`config.mk`:
```
export PLATFORM = asap7
export DESIGN_NAME = robot_diagnostics
export DESIGN_NICKNAME = d
export VERILOG_FILES = /design/src/rtl/robot_diagnostics.sv
export SDC_FILE = /design/constraint.sdc
export NUM_CORES = 1
export LEC_CHECK = 0
export ABC_CLOCK_PERIOD_IN_PS = 510
export BUFFER_PORTS_ARGS = -buffer_cell BUFx2_ASAP7_75t_R
export CAP_MARGIN = 40
export CORE_MARGIN = 0.75
export CORE_UTILIZATION = 35
export CORNER = BC
export DETAILED_ROUTE_END_ITERATION = 10
export GPL_ROUTABILITY_DRIVEN = 1
export GPL_TIMING_DRIVEN = 0
export HOLD_SLACK_MARGIN = 3.0
export PLACE_DENSITY = 0.59
export SYNTH_ARGS = -nofsm -noshare
export SYNTH_HDL_FRONTEND = slang
export SYNTH_SLANG_ARGS = --single-unit
```
`constraint.sdc`:
```
# times in ps, capacitances in fF
create_clock -name sample_clock -period 510 [get_ports sample_clock]
set_input_delay 76.5 -clock sample_clock [delete_from_list [all_inputs] [get_ports sample_clock]]
set_output_delay 76.5 -clock sample_clock [all_outputs]
set_load 0.5 [all_outputs]
```
`src/rtl/robot_diagnostics.sv`:
```
// UART diagnostic block: 8N1 receiver and CTS-gated transmitter running side by side,
// with a switch-selected LED view of the last received / transmitted byte.
module robot_diagnostics #(
  parameter int CLKS_PER_BIT = 434
) (
  input  logic       sample_clock,
  input  logic       key,
  input  logic [9:0] sw,
  input  logic       uart_rx,
  input  logic       uart_cts,
  output logic       uart_tx,
  output logic       uart_rts,
  output logic       gpio_rx,
  output logic       gpio_cts,
  output logic [9:0] led
);

  localparam int CNT_W = $clog2(CLKS_PER_BIT + 1);
  localparam logic [CNT_W-1:0] BIT_LAST  = CNT_W'(CLKS_PER_BIT - 1);
  localparam logic [CNT_W-1:0] HALF_LAST = CNT_W'(CLKS_PER_BIT / 2 - 1);

  typedef enum logic [1:0] {RX_IDLE, RX_START, RX_DATA, RX_STOP} rx_state_t;
  typedef enum logic [2:0] {TX_IDLE, TX_WAIT_CTS, TX_START, TX_DATA, TX_STOP} tx_state_t;

  logic [1:0] rx_sync_q, cts_sync_q, sw_meta_q, sw_sync_q;
  logic       rx_prev_q, sw8_prev_q;
  logic       rx_s, cts_s, rx_fall, tx_req;

  rx_state_t  rx_state_q, rx_state_d;
  logic [CNT_W-1:0] rx_cnt_q, rx_cnt_d;
  logic [2:0] rx_bit_q, rx_bit_d;
  logic [7:0] rx_shift_q, rx_shift_d, rx_byte_q, rx_byte_d;
  logic       ferr_q, ferr_d;

  tx_state_t  tx_state_q, tx_state_d;
  logic [CNT_W-1:0] tx_cnt_q, tx_cnt_d;
  logic [2:0] tx_bit_q, tx_bit_d;
  logic [7:0] tx_byte_q, tx_byte_d;
  logic       tx_q, tx_d;
  logic       rts_q;
  logic [9:0] led_q, led_d;

  assign rx_s    = rx_sync_q[1];
  assign cts_s   = cts_sync_q[1];
  assign rx_fall = rx_prev_q & ~rx_s;
  assign tx_req  = sw_sync_q[0] & ~sw8_prev_q;

  // Two-flop synchronizers; sw_*_q[0] carries sw[8], [1] carries sw[9].
  always_ff @(posedge sample_clock or negedge key) begin
    if (!key) begin
      rx_sync_q  <= 2'b11;
      cts_sync_q <= 2'b11;
      sw_meta_q  <= 2'b00;
      sw_sync_q  <= 2'b00;
      rx_prev_q  <= 1'b1;
      sw8_prev_q <= 1'b0;
    end else begin
      rx_sync_q  <= {rx_sync_q[0], uart_rx};
      cts_sync_q <= {cts_sync_q[0], uart_cts};
      sw_meta_q  <= sw[9:8];
      sw_sync_q  <= sw_meta_q;
      rx_prev_q  <= rx_s;
      sw8_prev_q <= sw_sync_q[0];
    end
  end

  always_comb begin
    rx_state_d = rx_state_q;
    rx_cnt_d   = rx_cnt_q + 1'b1;
    rx_bit_d   = rx_bit_q;
    rx_shift_d = rx_shift_q;
    rx_byte_d  = rx_byte_q;
    ferr_d     = ferr_q;
    case (rx_state_q)
      RX_IDLE: begin
        rx_cnt_d = '0;
        if (rx_fall) rx_state_d = RX_START;
      end
      RX_START: if (rx_cnt_q == HALF_LAST) begin
        // A line back high at mid-start was only a glitch.
        rx_cnt_d   = '0;
        rx_bit_d   = '0;
        rx_state_d = rx_s ? RX_IDLE : RX_DATA;
      end
      RX_DATA: if (rx_cnt_q == BIT_LAST) begin
        rx_cnt_d   = '0;
        rx_shift_d = {rx_s, rx_shift_q[7:1]};
        rx_bit_d   = rx_bit_q + 3'd1;
        if (rx_bit_q == 3'd7) rx_state_d = RX_STOP;
      end
      RX_STOP: if (rx_cnt_q == BIT_LAST) begin
        rx_state_d = RX_IDLE;
        if (rx_s) begin
          rx_byte_d = rx_shift_q;
          ferr_d    = 1'b0;
        end else begin
          ferr_d    = 1'b1;
        end
      end
      default: rx_state_d = RX_IDLE;
    endcase
  end

  always_comb begin
    tx_state_d = tx_state_q;
    tx_cnt_d   = tx_cnt_q + 1'b1;
    tx_bit_d   = tx_bit_q;
    tx_byte_d  = tx_byte_q;
    case (tx_state_q)
      TX_IDLE: begin
        tx_cnt_d = '0;
        if (tx_req) begin
          tx_byte_d  = sw[7:0];
          tx_state_d = TX_WAIT_CTS;
        end
      end
      TX_WAIT_CTS: begin
        tx_cnt_d = '0;
        if (!cts_s) tx_state_d = TX_START;
      end
      TX_START: if (tx_cnt_q == BIT_LAST) begin
        tx_cnt_d   = '0;
        tx_bit_d   = '0;
        tx_state_d = TX_DATA;
      end
      TX_DATA: if (tx_cnt_q == BIT_LAST) begin
        tx_cnt_d = '0;
        tx_bit_d = tx_bit_q + 3'd1;
        if (tx_bit_q == 3'd7) tx_state_d = TX_STOP;
      end
      TX_STOP: if (tx_cnt_q == BIT_LAST) tx_state_d = TX_IDLE;
      default: tx_state_d = TX_IDLE;
    endcase
    // Line level follows the next state so it lines up with the state register.
    case (tx_state_d)
      TX_START: tx_d = 1'b0;
      TX_DATA:  tx_d = tx_byte_q[tx_bit_d];
      default:  tx_d = 1'b1;
    endcase
    led_d = {ferr_q, tx_state_q != TX_IDLE, sw_sync_q[1] ? tx_byte_q : rx_byte_q};
  end

  always_ff @(posedge sample_clock or negedge key) begin
    if (!key) begin
      rx_state_q <= RX_IDLE;
      rx_cnt_q   <= '0;
      rx_bit_q   <= '0;
      rx_shift_q <= '0;
      rx_byte_q  <= '0;
      ferr_q     <= 1'b0;
      tx_state_q <= TX_IDLE;
      tx_cnt_q   <= '0;
      tx_bit_q   <= '0;
      tx_byte_q  <= '0;
      tx_q       <= 1'b1;
      rts_q      <= 1'b1;
      led_q      <= '0;
    end else begin
      rx_state_q <= rx_state_d;
      rx_cnt_q   <= rx_cnt_d;
      rx_bit_q   <= rx_bit_d;
      rx_shift_q <= rx_shift_d;
      rx_byte_q  <= rx_byte_d;
      ferr_q     <= ferr_d;
      tx_state_q <= tx_state_d;
      tx_cnt_q   <= tx_cnt_d;
      tx_bit_q   <= tx_bit_d;
      tx_byte_q  <= tx_byte_d;
      tx_q       <= tx_d;
      rts_q      <= 1'b0;
      led_q      <= led_d;
    end
  end

  assign uart_tx  = tx_q;
  assign uart_rts = rts_q;
  assign gpio_rx  = rx_s;
  assign gpio_cts = cts_s;
  assign led      = led_q;

endmodule

```
Word level (Yosys, flattened, before mapping)
Cells that the tools add are included.

Shift operators: 0. Eq/ne operators: 19. $lt $le $gt $ge: 1. $add $sub $neg: 4. Divide/modulo/power cells: 0. $mul: 0. Muxes and demuxes: 30. Bitwise operators: 4. Reductions and logical operators: 12.

Operator list (number): $mux W3 (10); $mux W9 (3); $pmux W9 S3 (1); $add A9 B1 Y9 const B (2); $eq A9 B9 Y1 const B (2); $pmux W9 S2 (1); $pmux W3 S5 (1); $eq A3 B2 Y1 const B (4); $mux W2 (6); $pmux W3 S2 (2); $ne A2 B2 Y1 const B (5); $eq A3 B3 Y1 const B (3); $eq A9 B8 Y1 const B (1); $mux W8 (1); $pmux W2 S4 (1); $add A3 B1 Y3 const B (2); $reduce_and A2 Y1 (3); $reduce_and A3 Y1 (2); $reduce_and A5 Y1 (1); $eq A2 B2 Y1 const B (2); $lt A3 B4 Y1 const B (1); $reduce_or A2 Y1 (2); $bmux W1 S3 (1); $eq A3 B1 Y1 const B (1); other kinds (9) (12).

Memories kept: 0. Word-level logic and storage cells: 89. Input bits: 14. Bits in writable memories: 0. Memory bits (read-only): 0. Flip-flop bits (word level): 76. Latch bits: 0. Output and inout bits: 14.

Depth between registers and ports, before layout
Gate-level depths: netlist of run 1.

Word-level depth: 6. Mapped depth: 9. Mapped depth without buffers: 8.

Least setup slack after synthesis of run 1
Ideal clock, no wire load.

Path type: register -> register. Start: register tx_cnt_q[0]. End: register tx_q (netlist: uart_tx). Required time: 495.0 ps. Arrival: 214.8 ps. Period minus slack after synthesis: 229.8 ps. Setup slack: 280.2 ps. Setup time: 15.0 ps. Cell stages (with the launch flop): 9. Path buffers: 0. Cells stage by stage: DFFASRHQNx1 NOR2x2 AND5x2 AND4x1 OA22x2 INVx4 OA211x2 OR3x1 OAI21x1.

Word-level cells in the longest chain between the ends: 6. Elaborated cells on any way between the ends: 13. Classes of those cells: eq/ne: 3; mux: 10.

RTL lines: from (decl) (line 36) `logic [CNT_W-1:0] tx_cnt_q, tx_cnt_d;`; from (signal assigned) (line 166) `tx_cnt_q <= tx_cnt_d;`; $eq A9 B9 Y1 (*) (line 121, 126); $mux W3, on equally long branches (line 126, 121); $pmux W3 S2 (*) (line 109) `case (tx_state_q)`; named net tx_bit_d[2] (line 37) `logic [2:0] tx_bit_q, tx_bit_d;`; $bmux W1 S3 (*) (line 137) `TX_DATA: tx_d = tx_byte_q[tx_bit_d];`; $mux W1 (not written as such) (*) (line 137); $pmux W1 S2 (*) (line 135) `case (tx_state_d)`; named net tx_d (line 39) `logic tx_q, tx_d;`; to (signal assigned) (line 169) `tx_q <= tx_d;`; to (decl) (line 39).

Mark *: on every way through the listed nets, which the timed path passes. The rest lies on a longest branch. The select of a mux whose other input is x is not followed. A chain may end at the register's enable or synchronous reset.

Worst setup path after layout of run 1
Same ends and word-level chain as after synthesis.

==> results.json, run 1 <==
{
  "die_height_um": 13.7,
  "hpwl_um": 616,
  "yosysUniqueCellTypes": 33,
  "cts_tree": "done",
  "wl_m2_um": 329,
  "vias": 3270,
  "place_area_um2": 60.4,
  "ctsHoldBuffers": 0,
  "worstSetupPathType": "reg2reg",
  "top_layer": "M5",
  "tightest_slew_ps": 73.0,
  "yosysTopAreaCell": "DFFASRHQNx1",
  "avgRoutedWirePerCell_um": 1.55,
  "postRouteAntennaNets": 0,
  "grt_pass1_wl_um": 1400,
  "final_cell_area_um2": 62.3,
  "wl_m3_um": 424,
  "path_cells": "NOR2x2 -> AND5x2 -> AND4x1 -> OA22x2 -> INVx4 -> OA211x2 -> OR3x1 -> OAI21x1",
  "antenna_cells": 0,
  "yosysWarnings": 1,
  "multi_input_area_um2": 20.4,
  "synth_top_area_share_pct": 55.4,
  "gp_congestion": 0.529,
  "first_pass_iters": 3,
  "fp-row-count": 44,
  "clk_pin_slew_ps": 17,
  "finClkSkew_ps": 3.08,
  "core_um2": 144,
  "fin_setup_tns_ps": 0,
  "final_nets": 465,
  "clk_path_buf_depth": 2,
  "synth_area_leaders": "DFFASRHQNx1 55%, NAND2x1 5.4%, AND2x2 4.7%",
  "finalSetupViolCount": 0,
  "ys_ff_latch": 76,
  "start_util_pct": 36.0,
  "numCtsBuffers": 9,
  "m4_length_um": 48,
  "syn-instance-count": 336,
  "pin_count": 28,
  "powerDensity_mw_per_mm2": 9480,
  "rsz0062_at_grt": "no",
  "crit_fanout": 10,
  "synth.avg_cell_area_um2": 0.155,
  "clkLatencyLatePin_ps": 48,
  "crit_buf_inv": 1,
  "synth-seq-area-share_pct": 55.4,
  "mappedNetlistArea_um2": 52.0,
  "maxCapViolCount": 0,
  "p_seq_share_pct": 44.5,
  "grt_use_total_pct": 5.82,
  "root_buffer": "BUFx4",
  "synth_top_cells_by_count": "76 x DFFASRHQNx1, 43 x INVx1, 32 x NAND2x1",
  "period_share_pct": 47.1,
  "drc": 0,
  "holdCritPathClass": "in2reg",
  "drive_above_1_share_pct": 26.6,
  "synth_compound_area_share_pct": 14.0,
  "cp-start-kind": "flop",
  "cts.repair.resized": 0,
  "clkPwrFrac_pct": 28.0,
  "p_sw_share_pct": 32.7,
  "synth_most_common_cell": "DFFASRHQNx1",
  "power_mw": 0.591,
  "async_flop_share_pct": 100,
  "post-cts-setup-buffers": 0,
  "wl_um": 840,
  "drtIter0Drc": 65,
  "cp.arrival_ps": 275,
  "synth_comb_area_leader": "simple AND/OR/NAND/NOR gates",
  "dieArea_um2": 187,
  "regArea_um2": 28.8,
  "internal_power_mw": 0.397,
  "cts.htree.levels": 3,
  "die_x_um": 13.7,
  "grt_max_degree": 31,
  "status": "completed",
  "finalMaxSlewViolations": 0,
  "grt_overflow": 0,
  "synthAdderAreaFrac_pct": 0,
  "synth_xor_area_share_pct": 1.23,
  "p_leak_nw": 28.3,
  "combinationalPowerShare_pct": 27.5,
  "cp-end-kind": "flop",
  "grt_pass1_vias": 3036,
  "ir_drop_v": 0.00214,
  "cp_slowest_stage_delay_ps": 61,
  "synth_flop_cell": "DFFASRHQNx1",
  "portBuffers": 27,
  "max_freq_ghz": 4.16,
  "worstPathRequired_ps": 544,
  "area_delta_synth_final_pct": 19.9,
  "p_sw_mw": 0.194,
  "report.final.hold_viol_count": 0,
  "vias_per_cell": 6.02,
  "cts.sinks": 76,
  "final.min_clock_period_ps": 240,
  "timing.critical_path.max_delay_family": "simple AND/OR/NAND/NOR gates",
  "worst_path_max_delay_cell": "DFFASRHQNx1",
  "n_fill_cell": 730,
  "slew_headroom_pct": 77.2,
  "yosys.area_share.simple_pct": 24.0
}
## logic make-up after synthesis
| group | count (synthesis) |
|---|---|
| AND/OR/NAND/NOR | 134 |
| flip-flops | 76 |
| AO/OA/AOI/OAI | 66 |
| buffers and inverters | 54 |
| XOR/XNOR | 4 |
| other | 2 |
## per-layer routing
layer,vias up,GRT usage (%)
M1,1268,-
M2,1838,12.1
M3,126,11.6
M4,38,1.78
M5,0,3.06
M6,0,0
M7,-,0
## stage by stage
step	std cells	hold WS (ps)	util, %	setup slack [ps]
detailed placement	528	31.4	41.9	273
CTS	543	24.5	43.2	270
global route	543	22.7	43.2	262
finish	543	26.2	43.2	270
floorplan	411	30.8	-	280
global placement	526	30.9	41.4	272
## placed cells by master (no fill, tap or decap), types with 7 or more instances in the layout
cell type | synthesis | final
OR2x2 | 7 | 7
OA21x2 | 16 | 16
OR3x1 | 19 | 19
AND3x1 | 17 | 17
BUFx4 | 0 | 9
OAI21x1 | 7 | 7
BUFx2 | 8 | 37
INVx1 | 43 | 43
NAND2x1 | 32 | 32
AND2x2 | 28 | 28
TIEHIx1 | 1 | 76
DFFASRHQNx1 | 76 | 76
AO21x1 | 14 | 14
NOR2x1 | 10 | 10
AOI21x1 | 17 | 17
## state kept, by name, indices dropped and copies added (netlist names), 3 cells and up
signal      count
led            10
rx_cnt_q        9
tx_cnt_q        9
rx_byte_q       8
rx_shift_q      8
tx_byte_q       8
rx_bit_q        3
tx_bit_q        3
tx_state_q      3
## worst paths after layout
kind | start | to | slack [ps] | cells after the start
worst max-delay path | tx_cnt_q[0] | uart_tx | 270 | 8
worst min-delay path | sw[9] | sw_meta_q[1] | 26 | 1
worst max register to register | tx_cnt_q[0] | uart_tx | 270 | 8
worst min register to register | rx_sync_q[0] | rx_sync_q[1] | 30 | 1
max in group asynchronous | key | cts_sync_q[1] | 380 | 3
min in group asynchronous | key | rx_shift_q[2] | 36 | 1
## worst reg2reg max path, stage delays in order (launching register included)
cell	delay, ps
DFFASRHQNx1	61
NOR2x2	13
AND5x2	42
AND4x1	27
OA22x2	22
INVx4	6
OA211x2	26
OR3x1	22
OAI21x1	9
## power groups by stage
stage / combinational, mW / sequential (mW) / clock, mW
after floorplan: 0.135 / 0.262 / 0
after detailed placement: 0.163 / 0.267 / 0
after global placement: 0.159 / 0.267 / 0
after global routing: 0.171 / 0.266 / 0.175
after CTS: 0.163 / 0.263 / 0.168
final: 0.162 / 0.263 / 0.166
## area by class of cell
type                       instances  share of cell area (%)
multi-input combinational        204                    32.7
tie                               77                    5.40
timing repair buffer              29                    4.19
tap                               88                    4.12
clock buffer                      15                    3.02
buffer                             9                    1.08
sequential                        76                    46.2
inverter                          45                    3.25
Note: power is estimated with default switching activity, not from simulation.
==> run 2: changes to the inputs <==
Settings changed: ABC_CLOCK_PERIOD_IN_PS 510 to 200, PLACE_DENSITY 0.59 to 0.61.
Clock period 510 ps to 200 ps, I/O delays scaled along.
==> run 2 against run 1 <==
The flow now finishes with violations (negative setup slack); sequential power up 150%; utilization up 4.6 points; clock power rose to 2.5 times the previous value; via count up 10%; sequential share of layout area down 4.4 points; sequential cell count unchanged; final area up 11%; critical path type unchanged; first-iteration DRC count down 6.2%; combinational power rose to 3.5 times the previous value; hold slack worse by 20 ps.
==> results.json, run 2 (synthesis gave the netlist of run 1 again) <==
{
  "grt_overflow": 0,
  "cp_slowest_stage_delay_ps": 45,
  "cts.sinks": 76,
  "finClkSkew_ps": 2.83,
  "postRouteAntennaNets": 0,
  "wl_um": 924,
  "vias": 3607,
  "portBuffers": 27,
  "gp_congestion": 0.551,
  "drc": 0,
  "cp-end-kind": "flop",
  "drive_above_1_share_pct": 37.1,
  "finalSetupViolCount": 29,
  "m4_length_um": 54,
  "n_fill_cell": 750,
  "crit_buf_inv": 1,
  "final_cells": 611,
  "grt_max_degree": 32,
  "place_inst": 528,
  "cts.htree.levels": 3,
  "final.min_clock_period_ps": 218,
  "ir_drop_v": 0.00524,
  "regArea_um2": 28.8,
  "avgRoutedWirePerCell_um": 1.51,
  "tightest_slew_ps": 49.8,
  "wl_m2_um": 353,
  "cts_tree": "done",
  "failed_checks": "negative setup slack",
  "final_cell_area_um2": 68.9,
  "report.final.hold_viol_count": 0,
  "timing.critical_path.max_delay_family": "simple AND/OR/NAND/NOR gates",
  "final_cell_mix": "76 x DFFASRHQNx1, 76 x TIEHIx1, 62 x BUFx2, 42 x INVx1, 38 x BUFx3",
  "power_mw": 1.63,
  "cp-start-kind": "flop",
  "die_height_um": 13.7,
  "area_delta_synth_final_pct": 32.6,
  "cp.arrival_ps": 252,
  "p_leak_nw": 36.7,
  "worstPathRequired_ps": 233,
  "start_util_pct": 36.0,
  "clkLatencyLatePin_ps": 47,
  "clk_pin_slew_ps": 17,
  "path_cells": "BUFx3 -> OR5x1 -> OR3x1 -> OA22x2 -> OA211x2 -> OR2x2 -> OAI21x1",
  "slew_headroom_pct": 84.4,
  "hpwl_um": 612,
  "maxCapViolCount": 0,
  "final.setup.worst_slack_ps": -18.5,
  "numCtsBuffers": 9,
  "worstSetupPathType": "reg2reg",
  "root_buffer": "BUFx4",
  "core_um2": 144,
  "vias_per_cell": 5.90,
  "dieArea_um2": 187,
  "grt_pass1_wl_um": 1560,
  "final_nets": 532,
  "clk_path_buf_depth": 2,
  "die_x_um": 13.7,
  "crit_fanout": 4,
  "holdCritPathClass": "in2reg",
  "max_freq_ghz": 4.58,
  "status": "finished, violations left",
  "place_area_um2": 61.1,
  "antenna_cells": 0,
  "first_pass_iters": 2,
  "rrSetupSlack_ps": -18,
  "drtIter0Drc": 61,
  "powerDensity_mw_per_mm2": 23600,
  "multi_input_area_um2": 21.3,
  "worst_hold_slack_ps": 6.68,
  "worst_path_max_delay_cell": "DFFASRHQNx1",
  "period_share_pct": 109,
  "finalMaxSlewViolations": 0,
  "grt_use_total_pct": 6.36,
  "fp-row-count": 44,
  "wl_m3_um": 491,
  "pin_count": 28,
  "largest_reg_flops": 10,
  "grt_pass1_vias": 3415,
  "rsz0062_at_grt": "yes"
}
run 2: changes by cell type in the layout (fill, tap and decap cells not counted), moves of 5 or more:
cell,before,now
AND2x2,28,19
AND2x4,0,9
BUFx2,37,62
BUFx3,1,38
BUFx6f,0,5
run 2: path summary, 6_finish.rpt:
check,start,end,depth (start not counted)
setup / recovery,tx_cnt_q[4],uart_tx,7
hold / removal,sw[3],tx_byte_q[3],3
setup reg to reg,tx_cnt_q[4],uart_tx,7
hold reg to reg,sw_meta_q[0],sw_sync_q[0],1
max in group asynchronous,key,cts_sync_q[1],6
min in group asynchronous,key,rx_sync_q[1],4
run 2: final cells by class:
| cell class | instances | share of cell area (%) |
|---|---|---|
| Inverter | 45 | 2.96 |
| Clock buffer | 16 | 2.75 |
| Tie cell | 77 | 4.89 |
| Timing Repair Buffer | 95 | 12.0 |
| Tap cell | 88 | 3.72 |
| Multi-Input combinational cell | 205 | 30.8 |
| Buffer | 9 | 1.06 |
| Sequential cell | 76 | 41.8 |
run 2: what timing repair did:
| action | in CTS | in global routing |
|---|---|---|
| resized for setup | 4 | 3 |
| hold buffers | 24 | 0 |
| cloned | 1 | 0 |
| pin swaps | 27 | 12 |
| endpoints found under the hold margin | 29 | 0 |
| setup buffers | 30 | 12 |
| setup endpoints to repair | 30 | 37 |
run 2: power by group:
part | switching, mW | internal (mW) | leakage (nW)
clock network | 0.191 | 0.227 | 1.50
logic | 0.247 | 0.316 | 26.9
registers | 0.0867 | 0.560 | 8.28
run 2: stage by stage:
step	worst slack, ps	utilization (%)	TNS [ps]
global placement	-31.9	41.9	-410
detailed placement	-33.4	42.3	-399
finish	-18.5	47.8	-195
floorplan	-23.2	-	-229
global route	-22.6	47.8	-294
CTS	-17.2	46.9	-169
run 2: worst min-delay path, delay by kind of cell:
kind	cells	cell delay (ps)
compound gates	1	14
buf+inv	2	23
run 2: routing by layer:
metal | vias to the layer above | global-route usage [%] | part of all wire (%)
M5 | 0 | 2.67 | 2.7
M7 | - | 0 | 0
M4 | 31 | 1.55 | 5.8
M6 | 0 | 0 | 0
M2 | 2035 | 13.5 | 38
M3 | 136 | 13.3 | 53
M1 | 1405 | - | -
==> run 3: changes to the inputs <==
Settings changed: CORE_MARGIN 0.75 to 2.
==> run 3 against run 2 <==
The flow still finishes with violations (negative setup slack); cell count down 2.0%; final area down 1.6%; via count down 1.8%; maximum frequency down 0.42%; clock power down 8.9%; combinational power down 7.1%; critical path type unchanged.
==> results.json, run 3 (synthesis gave the netlist of run 1 again) <==
{
  "clkLatencyLatePin_ps": 47,
  "area_delta_synth_final_pct": 30.5,
  "period_share_pct": 110,
  "cp-end-kind": "flop",
  "avgRoutedWirePerCell_um": 1.58,
  "pin_count": 28,
  "report.final.hold_viol_count": 0,
  "rsz0062_at_grt": "yes",
  "status": "finished, violations left",
  "final.setup.worst_slack_ps": -19.4,
  "timing.rr.end": "uart_tx",
  "cts.htree.levels": 3,
  "tightest_slew_ps": 65.2,
  "start_util_pct": 36.2,
  "drc": 0,
  "rr_worst_depth": 7,
  "fin_setup_tns_ps": -311,
  "grt_max_degree": 34,
  "portBuffers": 27,
  "final_cell_mix": "76 x DFFASRHQNx1, 76 x TIEHIx1, 60 x BUFx2, 43 x INVx1, 30 x NAND2x1",
  "fp-row-count": 44,
  "grt_use_total_pct": 4.47,
  "min_to": "tx_byte_q[2]",
  "hold_depth": 3,
  "drtIter0Drc": 63,
  "p_leak_nw": 35.4,
  "crit_start": "tx_cnt_q[4]",
  "finClkSkew_ps": 2.88,
  "cts.sinks": 76,
  "antenna_cells": 0,
  "cp.arrival_ps": 253,
  "die_height_um": 16.2,
  "ir_drop_v": 0.00426,
  "worst_hold_slack_ps": 6.42,
  "worstSetupPathType": "reg2reg",
  "rrSetupSlack_ps": -19,
  "dieArea_um2": 262,
  "grt_overflow": 0,
  "core_um2": 144,
  "root_buffer": "BUFx4",
  "grt_pass1_vias": 3268,
  "hpwl_um": 645,
  "max_freq_ghz": 4.56,
  "finalSetupViolCount": 26,
  "grt_pass1_wl_um": 1520,
  "gp_congestion": 0.521,
  "r2r_start": "tx_cnt_q[4]",
  "numCtsBuffers": 9,
  "first_pass_iters": 3,
  "drive_above_1_share_pct": 35.2,
  "die_x_um": 16.2,
  "n_fill_cell": 719,
  "cp-start-kind": "flop",
  "dp_slack_ps": -32.7,
  "clk_path_buf_depth": 2,
  "wl_um": 946,
  "crit_fanout": 4,
  "vias_per_cell": 5.91,
  "slew_headroom_pct": 79.6,
  "multi_input_area_um2": 21.2,
  "powerDensity_mw_per_mm2": 23000,
  "final_nets": 521,
  "worstPathRequired_ps": 234,
  "failed_checks": "negative setup slack",
  "clk_pin_slew_ps": 17,
  "vias": 3543,
  "min_from": "sw[2]",
  "final.min_clock_period_ps": 219,
  "largest_reg_flops": 10,
  "postRouteAntennaNets": 0,
  "maxCapViolCount": 0,
  "regArea_um2": 28.8,
  "finalMaxSlewViolations": 0,
  "holdCritPathClass": "in2reg",
  "cts_tree": "done"
}
==> run 3: cell types whose count changed in the layout (fill, tap and decap cells not counted), sizes merged <==
cell	previous run	this run
INV	45	46
BUF	120	107
==> run 3: worst max-delay path by stage <==
| stage | cells past startpoint | to |
|---|---|---|
| after global placement | 8 | uart_tx |
| after global routing | 7 | uart_tx |
| final | 7 | uart_tx |
| after detailed placement | 8 | uart_tx |
| after floorplan | 8 | uart_tx |
| after CTS | 7 | rx_byte_q[0] |
==> run 3: timing repair <==
action / CTS / global route
pin swaps: 15 / 14
endpoints found under the hold margin: 30 / 1
endpoints found under the setup margin: 30 / 39
hold buffers: 23 / 1
cloned: 0 / 1
gates resized for setup: 1 / 7
setup buffers: 20 / 11
==> run 3: through the flow <==
stage | power [mW] | cell area (µm²) | utilization [%] | cells
finish | 1.56 | 67.8 | 47.2 | 599
global placement | 1.09 | 60.4 | 42.1 | 526
floorplan | 1.01 | 55.9 | - | 411
global route | 1.62 | 67.8 | 47.2 | 599
detailed placement | 1.10 | 61.1 | 42.5 | 528
CTS | 1.53 | 66.4 | 46.2 | 586
==> run 3: cell type report <==
type	instances	share of cell area (%)
Inverter	45	2.99
Clock buffer	14	2.34
Tap cell	88	3.78
Timing Repair Buffer	84	10.9
Sequential cell	76	42.5
Clock inverter	1	0.107
Multi-Input combinational cell	205	31.3
Buffer	9	1.10
Tie cell	77	4.96
==> run 3: where the power goes <==
| group | internal, mW | switching (mW) |
|---|---|---|
| clock | 0.189 | 0.191 |
| combinational | 0.295 | 0.228 |
| sequential | 0.560 | 0.0956 |
==> run 3: critical path, stage by stage, from the launching register on <==
cell	delay, ps
DFFASRHQNx1	44
BUFx3	19
OR5x1	36
OR4x1	29
AO32x1	23
OA211x2	22
OR3x1	22
OAI21x1	10
==> run 3: per-layer routing <==
metal	up-vias	track usage, %	routed length (µm)
M6	0	0	0
M4	34	1.59	61
M3	135	8.84	484
M7	-	0	0
M1	1382	-	-
M5	0	2.03	33
M2	1992	9.39	367
